`src/rtl/uart_pkg.sv`:
```
// rtl/uart_pkg.sv - shared types, bounds and parity helper for the UART transmit path
package uart_pkg;

  typedef enum logic [2:0] {
    IDLE,
    START,
    DATA,
    PARITY,
    STOP
  } tx_state_t;

  localparam int DATA_W_MIN = 5;
  localparam int DATA_W_MAX = 8;

  // Narrower words are zero-extended by the caller, which leaves the XOR unchanged.
  function automatic logic calc_parity(input logic [DATA_W_MAX-1:0] data, input logic odd);
    return (^data) ^ odd;
  endfunction

endpackage

```
`src/rtl/uart_tx_fifo_param_if.sv`:
```
// rtl/uart_tx_fifo_param_if.sv - host write, frame config and status bundle of the UART transmitter
interface uart_tx_fifo_param_if #(
  parameter int DATA_W     = 8,
  parameter int FIFO_DEPTH = 4,
  parameter int DIV_W      = 16
);
  localparam int LVL_W = $clog2(FIFO_DEPTH) + 1;

  logic              WR_EN;
  logic [DATA_W-1:0] WR_DATA;
  logic [DIV_W-1:0]  BAUD_DIV;
  logic [3:0]        START_BITS;
  logic [3:0]        STOP_BITS;
  logic              PARITY_EN;
  logic              PARITY_ODD;
  logic              UART_OUT;
  logic              FULL;
  logic              EMPTY;
  logic [LVL_W-1:0]  LEVEL;
  logic              BUSY;
  logic              OVERRUN;

  modport master (
    output WR_EN, WR_DATA, BAUD_DIV, START_BITS, STOP_BITS, PARITY_EN, PARITY_ODD,
    input  UART_OUT, FULL, EMPTY, LEVEL, BUSY, OVERRUN
  );

  modport slave (
    input  WR_EN, WR_DATA, BAUD_DIV, START_BITS, STOP_BITS, PARITY_EN, PARITY_ODD,
    output UART_OUT, FULL, EMPTY, LEVEL, BUSY, OVERRUN
  );

endinterface

```
`src/rtl/sync_fifo.sv`:
```
// rtl/sync_fifo.sv - single-clock FIFO with registered status and sticky overrun
module sync_fifo #(
  parameter int DATA_W     = 8,
  parameter int FIFO_DEPTH = 4,
  localparam int LVL_W     = $clog2(FIFO_DEPTH) + 1
) (
  input  logic              clk,
  input  logic              rst,
  input  logic              wr_en,
  input  logic [DATA_W-1:0] wr_data,
  input  logic              pop,
  output logic [DATA_W-1:0] rd_data,
  output logic              full,
  output logic              empty,
  output logic [LVL_W-1:0]  level,
  output logic              overrun
);
  localparam int PTR_W = $clog2(FIFO_DEPTH);

  logic [DATA_W-1:0] mem [FIFO_DEPTH];
  logic [PTR_W-1:0]  wr_ptr;
  logic [PTR_W-1:0]  rd_ptr;
  logic              do_pop;
  logic              do_write;
  logic [LVL_W-1:0]  level_next;

  // A pop in the same cycle frees the slot, so a full FIFO can still take the write.
  assign do_pop   = pop && !empty;
  assign do_write = wr_en && (!full || do_pop);
  assign rd_data  = mem[rd_ptr];

  always_comb begin
    level_next = level;
    if (do_write && !do_pop) begin
      level_next = level + 1'b1;
    end else if (!do_write && do_pop) begin
      level_next = level - 1'b1;
    end
  end

  always_ff @(posedge clk) begin
    if (rst) begin
      wr_ptr  <= '0;
      rd_ptr  <= '0;
      level   <= '0;
      full    <= 1'b0;
      empty   <= 1'b1;
      overrun <= 1'b0;
    end else begin
      if (do_write) begin
        wr_ptr <= wr_ptr + 1'b1;
      end
      if (do_pop) begin
        rd_ptr <= rd_ptr + 1'b1;
      end
      level <= level_next;
      full  <= (level_next == LVL_W'(FIFO_DEPTH));
      empty <= (level_next == '0);
      if (wr_en && !do_write) begin
        overrun <= 1'b1;
      end
    end
  end

  always_ff @(posedge clk) begin
    if (do_write) begin
      mem[wr_ptr] <= wr_data;
    end
  end

endmodule

```
`src/rtl/uart_tx_fifo_param.sv`:
```
// rtl/uart_tx_fifo_param.sv - buffered UART transmitter with per-frame start/stop/parity/baud config
module uart_tx_fifo_param
  import uart_pkg::*;
#(
  parameter int DATA_W     = 8,
  parameter int FIFO_DEPTH = 4,
  parameter int DIV_W      = 16
) (
  input  logic                 UART_CLK,
  input  logic                 RESET,
  uart_tx_fifo_param_if.slave  bus
);
  localparam logic [3:0] LAST_DATA = 4'(DATA_W - 1);

  if (DATA_W < DATA_W_MIN || DATA_W > DATA_W_MAX) begin : g_bad_data_w
    $error("uart_tx_fifo_param: DATA_W must be within 5..8");
  end

  tx_state_t         state;
  tx_state_t         state_next;
  logic [DATA_W-1:0] head;
  logic [DATA_W-1:0] shift;
  logic [DATA_W-1:0] shift_next;
  logic [DIV_W-1:0]  baud_cnt;
  logic [DIV_W-1:0]  baud_next;
  logic [DIV_W-1:0]  cfg_div;
  logic [3:0]        bit_cnt;
  logic [3:0]        bit_next;
  logic [3:0]        cfg_start;
  logic [3:0]        cfg_stop;
  logic              cfg_par_en;
  logic              par_bit;
  logic              pop;
  logic              tick;
  logic              out_next;
  logic              busy_next;

  sync_fifo #(
    .DATA_W     (DATA_W),
    .FIFO_DEPTH (FIFO_DEPTH)
  ) u_fifo (
    .clk     (UART_CLK),
    .rst     (RESET),
    .wr_en   (bus.WR_EN),
    .wr_data (bus.WR_DATA),
    .pop     (pop),
    .rd_data (head),
    .full    (bus.FULL),
    .empty   (bus.EMPTY),
    .level   (bus.LEVEL),
    .overrun (bus.OVERRUN)
  );

  assign tick = (baud_cnt == cfg_div);

  // UART_OUT is registered, so each branch computes the level of the bit being entered.
  always_comb begin
    state_next = state;
    baud_next  = baud_cnt;
    bit_next   = bit_cnt;
    shift_next = shift;
    out_next   = bus.UART_OUT;
    busy_next  = bus.BUSY;
    pop        = 1'b0;
    if (state == IDLE) begin
      out_next  = 1'b1;
      busy_next = 1'b0;
      if (!bus.EMPTY) begin
        pop        = 1'b1;
        state_next = START;
        out_next   = 1'b0;
        busy_next  = 1'b1;
        baud_next  = '0;
        bit_next   = '0;
      end
    end else if (!tick) begin
      baud_next = baud_cnt + 1'b1;
    end else begin
      baud_next = '0;
      bit_next  = bit_cnt + 1'b1;
      case (state)
        START: begin
          if (bit_cnt == cfg_start - 4'd1) begin
            state_next = DATA;
            bit_next   = '0;
            out_next   = shift[0];
          end
        end
        DATA: begin
          if (bit_cnt == LAST_DATA) begin
            bit_next = '0;
            if (cfg_par_en) begin
              state_next = PARITY;
              out_next   = par_bit;
            end else begin
              state_next = STOP;
              out_next   = 1'b1;
            end
          end else begin
            shift_next = shift >> 1;
            out_next   = shift[1];
          end
        end
        PARITY: begin
          state_next = STOP;
          bit_next   = '0;
          out_next   = 1'b1;
        end
        STOP: begin
          if (bit_cnt == cfg_stop - 4'd1) begin
            bit_next = '0;
            if (!bus.EMPTY) begin
              pop        = 1'b1;
              state_next = START;
              out_next   = 1'b0;
            end else begin
              state_next = IDLE;
              out_next   = 1'b1;
              busy_next  = 1'b0;
            end
          end
        end
        default: begin
          state_next = IDLE;
          out_next   = 1'b1;
          busy_next  = 1'b0;
        end
      endcase
    end
  end

  always_ff @(posedge UART_CLK) begin
    if (RESET) begin
      state        <= IDLE;
      baud_cnt     <= '0;
      bit_cnt      <= '0;
      shift        <= '0;
      cfg_div      <= '0;
      cfg_start    <= 4'd1;
      cfg_stop     <= 4'd1;
      cfg_par_en   <= 1'b0;
      par_bit      <= 1'b0;
      bus.UART_OUT <= 1'b1;
      bus.BUSY     <= 1'b0;
    end else begin
      state        <= state_next;
      baud_cnt     <= baud_next;
      bit_cnt      <= bit_next;
      bus.UART_OUT <= out_next;
      bus.BUSY     <= busy_next;
      if (pop) begin
        shift      <= head;
        cfg_div    <= bus.BAUD_DIV;
        cfg_start  <= (bus.START_BITS == 4'd0) ? 4'd1 : bus.START_BITS;
        cfg_stop   <= (bus.STOP_BITS == 4'd0) ? 4'd1 : bus.STOP_BITS;
        cfg_par_en <= bus.PARITY_EN;
        par_bit    <= calc_parity(DATA_W_MAX'(head), bus.PARITY_ODD);
      end else begin
        shift <= shift_next;
      end
    end
  end

endmodule
```
`src/flat_wrapper.sv`:
```
// flat-port wrapper written by rule: the top's interface ports become plain ports
module uart_tx_fifo_param_flat import uart_pkg::*;
#(
  parameter int DATA_W     = 8,
  parameter int FIFO_DEPTH = 4,
  parameter int DIV_W      = 16
)
  (UART_CLK, RESET, bus_WR_EN, bus_WR_DATA, bus_BAUD_DIV, bus_START_BITS, bus_STOP_BITS, bus_PARITY_EN, bus_PARITY_ODD, bus_UART_OUT, bus_FULL, bus_EMPTY, bus_LEVEL, bus_BUSY, bus_OVERRUN);
  uart_tx_fifo_param_if #(.DATA_W(DATA_W), .FIFO_DEPTH(FIFO_DEPTH), .DIV_W(DIV_W)) bus_i ();
  input  logic UART_CLK;
  input  logic RESET;
  input wire logic [$bits(bus_i.WR_EN)-1:0] bus_WR_EN;
  input wire logic [$bits(bus_i.WR_DATA)-1:0] bus_WR_DATA;
  input wire logic [$bits(bus_i.BAUD_DIV)-1:0] bus_BAUD_DIV;
  input wire logic [$bits(bus_i.START_BITS)-1:0] bus_START_BITS;
  input wire logic [$bits(bus_i.STOP_BITS)-1:0] bus_STOP_BITS;
  input wire logic [$bits(bus_i.PARITY_EN)-1:0] bus_PARITY_EN;
  input wire logic [$bits(bus_i.PARITY_ODD)-1:0] bus_PARITY_ODD;
  output wire logic [$bits(bus_i.UART_OUT)-1:0] bus_UART_OUT;
  output wire logic [$bits(bus_i.FULL)-1:0] bus_FULL;
  output wire logic [$bits(bus_i.EMPTY)-1:0] bus_EMPTY;
  output wire logic [$bits(bus_i.LEVEL)-1:0] bus_LEVEL;
  output wire logic [$bits(bus_i.BUSY)-1:0] bus_BUSY;
  output wire logic [$bits(bus_i.OVERRUN)-1:0] bus_OVERRUN;
  assign bus_i.WR_EN = bus_WR_EN;
  assign bus_i.WR_DATA = bus_WR_DATA;
  assign bus_i.BAUD_DIV = bus_BAUD_DIV;
  assign bus_i.START_BITS = bus_START_BITS;
  assign bus_i.STOP_BITS = bus_STOP_BITS;
  assign bus_i.PARITY_EN = bus_PARITY_EN;
  assign bus_i.PARITY_ODD = bus_PARITY_ODD;
  assign bus_UART_OUT = bus_i.UART_OUT;
  assign bus_FULL = bus_i.FULL;
  assign bus_EMPTY = bus_i.EMPTY;
  assign bus_LEVEL = bus_i.LEVEL;
  assign bus_BUSY = bus_i.BUSY;
  assign bus_OVERRUN = bus_i.OVERRUN;
  uart_tx_fifo_param #(.DATA_W(DATA_W), .FIFO_DEPTH(FIFO_DEPTH), .DIV_W(DIV_W)) u_core (.UART_CLK(UART_CLK), .RESET(RESET), .bus(bus_i));
endmodule
```
`config.mk`:
```
export PLATFORM = ihp-sg13g2
export DESIGN_NAME = uart_tx_fifo_param_flat
export DESIGN_NICKNAME = d
export VERILOG_FILES = /design/src/rtl/uart_pkg.sv /design/src/rtl/uart_tx_fifo_param_if.sv /design/src/rtl/sync_fifo.sv /design/src/rtl/uart_tx_fifo_param.sv /design/src/flat_wrapper.sv
export SDC_FILE = /design/constraint.sdc
export NUM_CORES = 1
export LEC_CHECK = 0
export BUFFER_PORTS_ARGS = -buffer_cell sg13g2_buf_4
export CAP_MARGIN = 0
export CELL_PAD_IN_SITES_DETAIL_PLACEMENT = 0
export CELL_PAD_IN_SITES_GLOBAL_PLACEMENT = 1
export CORE_ASPECT_RATIO = 0.8
export CORE_UTILIZATION = 41
export CTS_BUF_LIST = sg13g2_buf_16
export DETAILED_ROUTE_END_ITERATION = 6
export PLACE_DENSITY = 0.73
export SLEW_MARGIN = 20
export SYNTH_ARGS = -nofsm -noshare
export SYNTH_HDL_FRONTEND = slang
export SYNTH_SLANG_ARGS = --single-unit
```
`constraint.sdc`:
```
create_clock -name UART_CLK -period 1.92 [get_ports UART_CLK]
set_input_delay 0.384 -clock UART_CLK [delete_from_list [all_inputs] [get_ports UART_CLK]]
set_output_delay 0.384 -clock UART_CLK [all_outputs]
set_load 0.03 [all_outputs]
```
`ihp-sg13g2_excerpts/config.mk`:
```
# From ihp-sg13g2/config.mk (excerpt)
# The design's config.mk overrides what is set with ?=.
export DONT_USE_CELLS += \
sg13g2_lgcp_1 \
sg13g2_sighold \
sg13g2_slgcp_1 \
sg13g2_dfrbp_2
export IO_PLACER_V ?= Metal2
export IO_PLACER_H ?= Metal3
export MIN_ROUTING_LAYER    ?= Metal2
export MAX_ROUTING_LAYER    ?= Metal5
```
`ihp-sg13g2_excerpts/tech.lef`:
```
# From ihp-sg13g2/lef/sg13g2_tech.lef (excerpt)
LAYER Metal2
  TYPE ROUTING ;
  DIRECTION VERTICAL ;
  PITCH 0.48 ;
  WIDTH 0.20 ;
END Metal2
LAYER Metal3
  TYPE ROUTING ;
  DIRECTION HORIZONTAL ;
  PITCH 0.42 ;
  WIDTH 0.20 ;
END Metal3
LAYER Metal4
  TYPE ROUTING ;
  DIRECTION VERTICAL ;
  PITCH 0.48 ;
  WIDTH 0.20 ;
END Metal4
LAYER Metal5
  TYPE ROUTING ;
  DIRECTION HORIZONTAL ;
  PITCH 0.42 ;
  WIDTH 0.20 ;
END Metal5
# From ihp-sg13g2/lef/sg13g2_stdcell.lef (excerpt)
SITE CoreSite
  CLASS CORE ;
  SIZE 0.48 BY 3.78 ;
END CoreSite
```
`ihp-sg13g2_excerpts/setRC.tcl`:
```
# From ihp-sg13g2/setRC.tcl (excerpt)
# Resistance in kohm and capacitance in pF, per um of wire. Final timing uses extracted values instead.
set_layer_rc -layer Metal2 -resistance 2.53519E-03 -capacitance 1.69121E-04
set_layer_rc -layer Metal3 -resistance 1.54329E-03 -capacitance 1.82832E-04
set_layer_rc -layer Metal4 -resistance 6.31424E-04 -capacitance 1.66454E-04
set_layer_rc -layer Metal5 -resistance 6.84051E-04 -capacitance 8.57431E-05
set_wire_rc -signal -resistance 2.07259E-03 -capacitance 1.73072E-04
set_wire_rc -clock -resistance 2.48603E-03 -capacitance 1.44812E-04
```
`ihp-sg13g2_excerpts/cells.lib`:
```
/* Parts of the Liberty data used for synthesis and timing (excerpt, values as in the source).
   Cells: for some kinds of gate, the type with the most total area after synthesis (run 1). Some
   cells of the worst setup path after layout (run 1) are included. Some of that path's arcs have
   their delay table, with only the index points near the path's slews and loads. Where several
   tables fit an arc's edges, the slowest sets its delay; tables that set no delay on this path are
   left out. The other tables are samples, cut to their first index points. Everything else is left
   out. */
/* ihp-sg13g2/lib/sg13g2_stdcell_typ_1p20V_25C.lib */
library (sg13g2_stdcell_typ_1p20V_25C) {
  delay_model : table_lookup;
  capacitive_load_unit (1,pf);
  leakage_power_unit : "1pW";
  time_unit : "1ns";
  voltage_unit : "1V";
  input_threshold_pct_fall : 50;
  input_threshold_pct_rise : 50;
  nom_temperature : 25;
  nom_voltage : 1.2;
  output_threshold_pct_fall : 50;
  output_threshold_pct_rise : 50;
  slew_lower_threshold_pct_fall : 20;
  slew_lower_threshold_pct_rise : 20;
  slew_upper_threshold_pct_fall : 80;
  slew_upper_threshold_pct_rise : 80;
  operating_conditions (sg13g2_stdcell_typ_1p20V_25C) {
    process : 1;
    temperature : 25;
    voltage : 1.2;
  }
  power_lut_template (POWER_7x7ds1) {
    variable_1 : input_transition_time;
    variable_2 : total_output_net_capacitance;
  }
  lu_table_template (TIMING_DELAY_7x7ds1) {
    variable_1 : input_net_transition;
    variable_2 : total_output_net_capacitance;
  }
  power_lut_template (passive_POWER_7x1ds1) {
    variable_1 : input_transition_time;
  }
  cell (sg13g2_a21o_1) {
    area : 12.7008;
    pin (X) {
      direction : "output";
      function : "((A1*A2)+B1)";
      timing () {
        related_pin : "A1";
        timing_sense : positive_unate;
        timing_type : combinational;
        when : "!B1";
        cell_fall (TIMING_DELAY_7x7ds1) {
          index_1 ("0.0186, 0.0966");
          index_2 ("0.001, 0.0234, 0.039");
          values ( \
            "0.0920313, 0.15567, 0.191379", \
            "0.121914, 0.18623, 0.222115" \
          );
        }
      }
    }
    pin (A1) {
      direction : "input";
      capacitance : 0.00271758;
      rise_capacitance : 0.00270998;
      fall_capacitance : 0.00272519;
    }
    pin (A2) {
      direction : "input";
      capacitance : 0.00280734;
      rise_capacitance : 0.00285139;
      fall_capacitance : 0.00276328;
    }
    pin (B1) {
      direction : "input";
      capacitance : 0.00263163;
      rise_capacitance : 0.00269596;
      fall_capacitance : 0.00256731;
    }
  }
  cell (sg13g2_a21oi_1) {
    area : 9.072;
    cell_leakage_power : 114.477;
    pin (Y) {
      direction : "output";
      function : "!((A1*A2)+B1)";
    }
    pin (A1) {
      direction : "input";
      capacitance : 0.00301392;
      rise_capacitance : 0.00298592;
      fall_capacitance : 0.00304192;
    }
    pin (A2) {
      direction : "input";
      capacitance : 0.00304949;
      rise_capacitance : 0.00309582;
      fall_capacitance : 0.00300316;
    }
    pin (B1) {
      direction : "input";
      capacitance : 0.00287829;
      rise_capacitance : 0.0029488;
      fall_capacitance : 0.00280779;
    }
  }
  cell (sg13g2_dfrbpq_1) {
    area : 48.9888;
    cell_leakage_power : 510.516;
    pin (Q) {
      direction : "output";
      function : "IQ";
      timing () {
        related_pin : "CLK";
        timing_sense : non_unate;
        timing_type : rising_edge;
        cell_fall (TIMING_DELAY_7x7ds1) {
          index_1 ("0.0186, 0.0966");
          index_2 ("0.001, 0.0234, 0.039");
          values ( \
            "0.154285, 0.209118, 0.243731", \
            "0.191894, 0.246853, 0.281603" \
          );
        }
      }
    }
    pin (CLK) {
      direction : "input";
      capacitance : 0.00276968;
      rise_capacitance : 0.00296935;
      fall_capacitance : 0.00253673;
      internal_power () {
        rise_power (passive_POWER_7x1ds1) {
          index_1 ("0.0186, 0.0966");
          values ( \
            "0.0110468, 0.0106605" \
          );
        }
      }
    }
    pin (D) {
      direction : "input";
      capacitance : 0.00141962;
      rise_capacitance : 0.00140953;
      fall_capacitance : 0.00142972;
    }
    pin (RESET_B) {
      direction : "input";
      capacitance : 0.00508666;
      rise_capacitance : 0.00509659;
      fall_capacitance : 0.00507838;
    }
    ff (IQ,IQN) {
      clear : "RESET_B'";
      clocked_on : "CLK";
      next_state : "D";
    }
  }
  cell (sg13g2_mux2_1) {
    area : 18.144;
    cell_leakage_power : 246.339;
    pin (X) {
      direction : "output";
      function : "(!S*A0)+(S*A1)";
      internal_power () {
        related_pin : "S";
        rise_power (POWER_7x7ds1) {
          index_1 ("0.0186, 0.0966");
          index_2 ("0.001, 0.0234");
          values ( \
            "0.00907677, 0.00945737", \
            "0.00898543, 0.00934673" \
          );
        }
      }
    }
    pin (A0) {
      direction : "input";
      capacitance : 0.00278055;
      rise_capacitance : 0.00282301;
      fall_capacitance : 0.00273808;
    }
    pin (A1) {
      direction : "input";
      capacitance : 0.00288461;
      rise_capacitance : 0.0029269;
      fall_capacitance : 0.00284232;
    }
    pin (S) {
      direction : "input";
      capacitance : 0.00505031;
      rise_capacitance : 0.00509659;
      fall_capacitance : 0.00500403;
    }
  }
  cell (sg13g2_nand2_1) {
    area : 7.2576;
    cell_leakage_power : 81.2456;
    pin (Y) {
      direction : "output";
      function : "!(A*B)";
    }
    pin (A) {
      direction : "input";
      capacitance : 0.00288593;
      rise_capacitance : 0.00292764;
      fall_capacitance : 0.00284422;
    }
    pin (B) {
      direction : "input";
      capacitance : 0.00297812;
      rise_capacitance : 0.00309603;
      fall_capacitance : 0.0028602;
    }
  }
  cell (sg13g2_nor4_2) {
    area : 21.7728;
    pin (Y) {
      direction : "output";
      function : "!(A+B+C+D)";
      timing () {
        related_pin : "C";
        timing_sense : negative_unate;
        timing_type : combinational;
        cell_rise (TIMING_DELAY_7x7ds1) {
          index_1 ("0.0186, 0.0966");
          index_2 ("0.001, 0.0468, 0.078");
          values ( \
            "0.0914896, 0.366506, 0.550948", \
            "0.115165, 0.392629, 0.577629" \
          );
        }
      }
    }
    pin (A) {
      direction : "input";
      capacitance : 0.00575888;
      rise_capacitance : 0.00569235;
      fall_capacitance : 0.0058254;
    }
    pin (B) {
      direction : "input";
      capacitance : 0.00571716;
      rise_capacitance : 0.00569981;
      fall_capacitance : 0.0057345;
    }
    pin (C) {
      direction : "input";
      capacitance : 0.00567206;
      rise_capacitance : 0.00570015;
      fall_capacitance : 0.00564397;
    }
    pin (D) {
      direction : "input";
      capacitance : 0.00553397;
      rise_capacitance : 0.00571868;
      fall_capacitance : 0.00534926;
    }
  }
  cell (sg13g2_o21ai_1) {
    area : 9.072;
    pin (Y) {
      direction : "output";
      function : "!((A1+A2)*B1)";
      timing () {
        related_pin : "A2";
        timing_sense : negative_unate;
        timing_type : combinational;
        cell_fall (TIMING_DELAY_7x7ds1) {
          index_1 ("0.0186, 0.0966, 0.174");
          index_2 ("0.001, 0.0234, 0.039");
          values ( \
            "0.0393224, 0.133673, 0.19786", \
            "0.0625656, 0.168741, 0.233757", \
            "0.0752713, 0.197652, 0.26575" \
          );
        }
      }
    }
    pin (A1) {
      direction : "input";
      capacitance : 0.00337155;
      rise_capacitance : 0.00346418;
      fall_capacitance : 0.00327892;
    }
    pin (A2) {
      direction : "input";
      capacitance : 0.0033406;
      rise_capacitance : 0.00352754;
      fall_capacitance : 0.00315366;
    }
    pin (B1) {
      direction : "input";
      capacitance : 0.00320963;
      rise_capacitance : 0.00329962;
      fall_capacitance : 0.00311964;
    }
  }
  cell (sg13g2_xor2_1) {
    area : 14.5152;
    cell_leakage_power : 184.817;
    pin (X) {
      direction : "output";
      function : "(A^B)";
    }
    pin (A) {
      direction : "input";
      capacitance : 0.00574527;
      rise_capacitance : 0.00581365;
      fall_capacitance : 0.00567688;
    }
    pin (B) {
      direction : "input";
      capacitance : 0.00513561;
      rise_capacitance : 0.00521677;
      fall_capacitance : 0.00505445;
    }
  }
}
```
---- Use of the excerpt's cells after synthesis (run 1) ----
cells by type
  library cell                   number  area of all instances (µm²)
  dfrbpq_1                       103     5,045.8
  mux2_1                         39      707.6
  nand2_1                        81      587.9
  xor2_1                         30      435.5
  a21oi_1                        46      417.3
  o21ai_1                        29      263.1
  a21o_1                         10      127.0
  nor4_2                         3       65.3
  types not in the excerpt (24)  218     2,282.4
  total                          559     9,932.0

---- Worst setup path after layout (run 1), arc by arc ----
Loads are pin plus wire capacitance. Wire resistance can move a delay away from a plain table lookup.
start of the path
  path kind ............................... flip-flop to flip-flop
  clock arrival at the launching flip-flop .. 0.2136 ns
arc by arc
  library cell  pins    edges       input wire delay (ns)  input slew (ns)  load capacitance (pF)  arc delay (ns)
  dfrbpq_1      CLK->Q  rise->fall  0.0000                 0.0253           0.0214                 0.2074
  xor2_1        A->X    fall->fall  0.0001                 0.0732           0.0037                 0.1153
  nor4_1        B->Y    fall->rise  0.0000                 0.0506           0.0036                 0.1529
  buf_1         A->X    rise->rise  0.0000                 0.1243           0.0071                 0.1085
  nand4_1       B->Y    rise->fall  0.0000                 0.0410           0.0036                 0.0994
  buf_2         A->X    fall->fall  0.0000                 0.0942           0.0135                 0.1132
  buf_1         A->X    fall->fall  0.0003                 0.0347           0.0186                 0.1031
  nor4_2        C->Y    fall->rise  0.0001                 0.0659           0.0066                 0.1395
  buf_1         A->X    rise->rise  0.0000                 0.1218           0.0109                 0.1192
  buf_1         A->X    rise->rise  0.0002                 0.0553           0.0354                 0.1644
  o21ai_1       A2->Y   rise->fall  0.0004                 0.1496           0.0051                 0.0929
  a21o_1        A1->X   fall->fall  0.0001                 0.0629           0.0073                 0.1270
  a21oi_1       A2->Y   fall->rise  0.0001                 0.0394           0.0025                 0.0712
at the end point
  data arrival time ....................... 1.8291 ns
  required time ........................... 2.0068 ns
  path slack .............................. 0.1777 ns

==> results.cfg, run 1 <==
[status]
status = finished, violations left
failed_checks = max-fanout violations

[timing]
drv_fanout = 1
maxSlewHeadroom_pct = 84.5
hold_ws_ns = 0.293
hold_viol_final = 0
finalSetupTns_ns = 0
clock_skew_ns = 0.00802
period_minus_slack_ns = 1.74
drv_slew = 0
finalSetupViolCount = 0
layout_worst_path_cycle_share_pct = 90.7
grt_setup_unrepaired = no
worstMarginPinSlew_ns = 0.389
fmax_mhz = 574

[floorplan]
rows = 36
core_um2 = 23600
initial_core_util_pct = 42.1
die_y_um = 174
nWellTaps = 0
design.portCount = 45
die_area_um2 = 36400
die_x_um = 209

[clocking]
cts_tree = done
cts_root_buf = buf_16
htree_levels = 4
clk_latency_ns = 0.22
clockBufferDepth = 2
clock-sinks = 103
path_clk_slew_ns = 0.03
cts-buffers-inserted = 17

[routing]
first_pass_iters = 4
ant_nets = 0
via_per_inst = 5.70
detail_route.drc_violations = 0
drt-initial-drc-count = 193
wirelength_mm = 17.1
vias = 4227
wl_per_cell_um = 23.0

[pwr]
p_leak_nw = 773
cellPowerDensity_nw_per_um2 = 701
seqPwrFrac_pct = 47.6
switching_power_mw = 2.25
p_int_mw = 6.31
switching_share_pct = 26.3
power_mw = 8.57
max-vdd-ir-drop_mv = 16.0
p_comb_share_pct = 29.9
pwr-share-clk_pct = 22.5

[grt]
antenna_found_initial = 0
grt.overflow.total = 0
grt_max_degree = 17
grt_usage_pct = 6.57
grt_pass1_wl_mm = 28.2
grt_pass1_vias = 4591

[job]
drv_cap = 0

[layout]
nNetsFinal = 771
drive_gt1_share_pct = 10.5
n_antenna_cell = 0
syn2layout_area_growth_pct = 23.2

[setup_path]
cp.arrival_ns = 1.83
crit_path_max_fanout = 7
slowest_delay_ns = 0.21
worstPathRequired_ns = 2.01
crit_path_frequent_cell = buf_1
worstPathCellList = xor2_1, nor4_1, buf_1, nand4_1, buf_2, buf_1, nor4_2, buf_1, buf_1, o21ai_1, a21o_1, a21oi_1
critical_path_class = reg2reg
end_kind = register
critPathSlowestCell = dfrbpq_1
start_kind = register

[synthesis]
syn_inst = 559
ys_ff_latch = 103
syn_avg_cell_area_um2 = 17.8
yosysWarnings = 1
synth_seq_area_share_pct = 50.8
synthFlopType = dfrbpq_1
yosysUniqueCellTypes = 32
synth_area_um2 = 9930

[placed_design]
port_buffers = 44
dpl.hpwl_mm = 13.5
place.gp.congestion = 0.489

[worst_hold_path]
hp-class = reg2reg
-- sequential cells by signal, indices dropped and copies added (netlist names), 2 cells and up, named ones only --
| name | count |
|---|---|
| u_core.baud_cnt | 16 |
| u_core.bit_cnt | 4 |
| u_core.cfg_div | 16 |
| u_core.cfg_start | 4 |
| u_core.cfg_stop | 4 |
| u_core.shift | 8 |
| u_core.state | 3 |
| u_core.u_fifo.level | 3 |
| u_core.u_fifo.mem | 32 |
| u_core.u_fifo.rd_ptr | 2 |
| u_core.u_fifo.wr_ptr | 2 |
-- critical path: cells and delay by family, from the launching register on --
kind	cells	cell delay, ns
buffers and inverters	5	0.60
and+or+nand+nor	3	0.39
AOI/OAI and AO/OA	3	0.29
xor gates and xnor gates	1	0.12
DFF	1	0.21
-- Yosys cell counts (all sizes together) (3+ instances only) --
master	count	share of area (%)
xor2	30	4.4
and2	4	0.37
nand3b	4	0.51
nor3	16	1.5
nor2	39	2.8
dfrbpq	103	51
nor4	7	1.1
mux2	39	7.1
nand4	13	1.4
nand2b	11	1.0
nand3	26	2.4
and3	3	0.38
a221oi	4	0.58
mux4	8	3.1
nand2	81	5.9
xnor2	15	2.2
or4	4	0.58
a21oi	46	4.2
inv	17	0.93
o21ai	29	2.6
a21o	10	1.3
buf	40	3.7
-- layout by cell type (no fill, tap or decap), types with 11 or more instances in the layout --
cell type,count
xnor2_1,15
buf_1,38
nand2b_1,11
nand2_1,80
buf_4,44
a21oi_1,46
o21ai_1,29
nor3_1,16
nor2_1,39
buf_16,17
nand3_1,26
dfrbpq_1,103
inv_1,26
tiehi,103
xor2_1,30
nand4_1,13
mux2_1,39
-- cells by family (layout without fill, tap and decap cells) --
family | after synthesis | after routing | share of synthesized area [%]
simple gates | 215 | 215 | 18.8
other cells | 1 | 103 | 0.0731
xor+xnor | 45 | 45 | 6.58
compound gates | 91 | 91 | 8.93
buf+inv | 57 | 137 | 4.66
flops | 103 | 103 | 50.8
mux | 47 | 47 | 10.2
-- layer usage --
layer   vias to the layer above  global-route usage, %  wire length (µm)
Metal2                     1888                   15.2              8510
Metal3                       76                   11.4              8210
Metal1                     2263                      -                 -
Metal5                        -                      0                 0
Metal4                        0                      0               360
-- stage by stage --
stage	util [%]	worst slack (ns)	instances	cell area, µm²
3_3_place_gp	48.2	0.0578	711	11400
3_5_place_dp	48.2	-0.0197	711	11400
6_report	51.9	0.178	741	12200
5_1_grt	51.9	0.00976	741	12200
4_1_cts	51.8	0.0325	740	12200
2_1_floorplan	-	0.284	661	10700
-- layout make-up --
class | count | area [µm²]
sequential | 103 | 5050
tie | 103 | 748
fill | 1355 | 11300
timing repair buffer | 94 | 1100
multi-input combinational | 398 | 4430
clock buffer | 17 | 771
inverter | 17 | 92.5
clock inverter | 9 | 49.0
-- what timing repair did --
action | 4_1_cts | 5_1_grt
endpoints found under the setup margin | 21 | 67
pin swaps | 1 | 1
gates resized for setup | 0 | 3
setup buffers | 3 | 1
hold buffers | 0 | 0
-- path summary, 6_finish.rpt --
kind | from | endpoint | slack (ns) | cells after the start
worst min register to register | u_core.shift[4]$_SDFFE_PP0P_ | u_core.shift[4]$_SDFFE_PP0P_ | 0.29 | 2
worst min-delay path | u_core.shift[4]$_SDFFE_PP0P_ | u_core.shift[4]$_SDFFE_PP0P_ | 0.29 | 2
worst max register to register | u_core.baud_cnt[13]$_SDFFE_PP0P_ | u_core.shift[6]$_SDFFE_PP0P_ | 0.18 | 12
worst max-delay path | u_core.baud_cnt[13]$_SDFFE_PP0P_ | u_core.shift[6]$_SDFFE_PP0P_ | 0.18 | 12
-- power groups by stage --
stage / combinational (mW) / sequential (mW) / clock (mW)
after floorplan: 1.80 / 4.02 / 0
after global placement: 2.50 / 4.10 / 0
after detailed placement: 2.53 / 4.11 / 0
after CTS: 2.56 / 4.09 / 1.97
after global routing: 2.85 / 4.15 / 2.05
final: 2.56 / 4.08 / 1.93
No activity file was read; power rests on OpenSTA's default activity.
==> inputs of run 2 (changes only) <==
clock period = 1.7 ns   (was 1.92 ns; I/O delays follow)
==> run 2 against run 1 <==
Compared with the run above:
- the flow finishes with violations (max-fanout violations, negative setup slack)
- flip-flop and latch count unchanged
- wire length increased by 3.9%
- sequential share of layout area decreased by 2.1 points
- combinational power increased by 36%
- sequential power increased by 12%
- count of clock-buffer cells in the layout unchanged
- critical endpoint is now u_core.u_fifo.level[1]$_SDFF_PP0_
==> results.cfg, run 2 (same netlist as run 1, synthesis figures left out) <==
[routing]
via_per_inst = 5.47
first_pass_iters = 4
detail_route.drc_violations = 0
ant_nets = 0
drt-initial-drc-count = 184
wirelength_mm = 17.7
vias = 4264
wl_per_cell_um = 22.8

[grt]
grt_max_degree = 17
grt.overflow.total = 0
antenna_found_initial = 0
grt_pass1_wl_mm = 28.0
grt_pass1_vias = 4487
grt_usage_pct = 6.54

[pwr]
p_leak_nw = 750
max-vdd-ir-drop_mv = 26.6
cellPowerDensity_nw_per_um2 = 796

[clocking]
cts_hold_buf = 0
cts-buffers-inserted = 17
clockBufferDepth = 2
path_clk_slew_ns = 0.03
clock-sinks = 103
cts_tree = done
cts_root_buf = buf_16
clk_latency_ns = 0.21
htree_levels = 4

[worst_hold_path]
hp-class = in2reg
holdPathStages = 3
worstHoldStart = bus_BAUD_DIV[6]
hold_end = u_core.cfg_div[6]$_SDFFE_PP0P_

[setup_path]
worstPathRequired_ns = 1.80
startpoint = u_core.baud_cnt[13]$_SDFFE_PP0P_
end_kind = register
rr_worst_depth = 12
crit_path_frequent_cell = buf_2
worstPathCellList = xor2_1, nor4_2, buf_2, nand4_1, buf_2, buf_2, nor4_2, buf_2, buf_1, o21ai_1, mux2_1, mux2_1
r2r_end = u_core.u_fifo.level[1]$_SDFF_PP0_
slowest_delay_ns = 0.18
start_kind = register
critical_path_class = reg2reg
crit_path_max_fanout = 4
reg2reg_slack_ns = -0.05
r2r-start = u_core.baud_cnt[13]$_SDFFE_PP0P_
cp.arrival_ns = 1.84
critPathSlowestCell = dfrbpq_2

[layout]
multiInputGateArea_um2 = 4580
final_cell_mix = 103 x tiehi, 101 x dfrbpq_1, 66 x nand2_1, 60 x buf_1, 52 x buf_4
registers.top_by_ff_count = u_core.u_fifo.mem
fin_area_um2 = 12900
nNetsFinal = 810
fin_cells = 780
final_util_pct = 54.6
nFillCells = 1298
final_common_cell = tiehi
seq_area_um2 = 5050
syn2layout_area_growth_pct = 29.7
largest_reg_flops = 32
drive_gt1_share_pct = 16.5
largest_registers = u_core.u_fifo.mem (32), u_core.baud_cnt (16), u_core.cfg_div (16)
n_antenna_cell = 0

[timing]
drv_fanout = 1
finalSetupViolCount = 2
hold_viol_final = 0
period_minus_slack_ns = 1.75
fmax_mhz = 572
grt_setup_unrepaired = yes
drv_slew = 0
worst_slack_ns = -0.0469
worstMarginPinSlew_ns = 0.270
layout_worst_path_cycle_share_pct = 103
maxSlewHeadroom_pct = 89.2
clock_skew_ns = 0.00215

[placed_design]
place.gp.congestion = 0.487
port_buffers = 44
dpl.hpwl_mm = 13.4
dpl_worst_slack_ns = -0.0780
place_inst = 742
dpl-instance-area_um2 = 11600

[floorplan]
die_x_um = 209
nWellTaps = 0
die_area_um2 = 36400
core_um2 = 23600
initial_core_util_pct = 42.1
rows = 36
design.portCount = 45
die_y_um = 174

[job]
drv_cap = 0

[status]
status = finished, violations left
failed_checks = max-fanout violations, negative setup slack
-- run 2: cell count changes in the layout (fill, tap and decap cells not counted), moves of 3 or more --
cell     change
buf_4        +8
nand2_1     -14
a21oi_2     +14
a21oi_1     -14
buf_2        +4
buf_1       +22
buf_16       +3
nand2_2     +14
-- run 2: final cells by class --
type / instances / share of cell area, %
inverters: 17 / 0.718
repair buffers: 133 / 12.4
tie cells: 103 / 5.80
clock inverters: 9 / 0.380
multi-input cells: 398 / 35.6
flip-flops and latches: 103 / 39.2
clock buffers: 17 / 5.99
-- run 2: worst max path at each step --
stage,endpoint,slack [ns],cells after the start
after floorplan,u_core.u_fifo.mem[3][0]$_DFFE_PP_,0.06,12
after global placement,u_core.u_fifo.level[1]$_SDFF_PP0_,-0.02,11
after detailed placement,u_core.u_fifo.full$_SDFF_PP0_,-0.08,11
after CTS,u_core.u_fifo.full$_SDFF_PP0_,-0.01,11
after global routing,u_core.u_fifo.level[1]$_SDFF_PP0_,-0.16,12
final,u_core.u_fifo.level[1]$_SDFF_PP0_,-0.05,12
-- run 2: routing by layer --
metal | wire length, µm | part of all wire, % | track usage (%) | up-vias
Metal4 | 348 | 2.0 | 0 | 2
Metal3 | 8190 | 46 | 11.4 | 74
Metal5 | 3 | 0.017 | 0 | -
Metal1 | - | - | - | 2342
Metal2 | 9200 | 52 | 15.1 | 1846
-- run 2: what timing repair did --
item                       4_1_cts  5_1_grt
resized for setup                8       51
setup endpoints to repair       71       79
setup buffers                    6        6
pin swaps                       11       21
gates cloned                     0        0
-- run 2: critical path, delay by kind of cell (launching register included) --
kind,cells,cell delay [ns]
buf+inv,5,0.53
simple gates,3,0.42
mux,2,0.28
flops,1,0.18
compound gates,1,0.12
xor+xnor,1,0.11
-- run 2: stage by stage --
| step | TNS [ns] | hold WS, ns | power, mW |
|---|---|---|---|
| floorplan | 0 | 0.271 | 6.58 |
| global placement | -0.410 | 0.282 | 7.52 |
| detailed placement | -2.02 | 0.289 | 7.58 |
| CTS | -0.0230 | 0.272 | 9.86 |
| global route | -7.20 | 0.272 | 10.8 |
| finish | -0.0629 | 0.288 | 10.3 |
-- run 2: power breakdown --
| part | switching, mW | internal, mW |
|---|---|---|
| Sequential | 0.314 | 4.26 |
| Clock | 0.729 | 1.46 |
| Combinational | 1.68 | 1.81 |
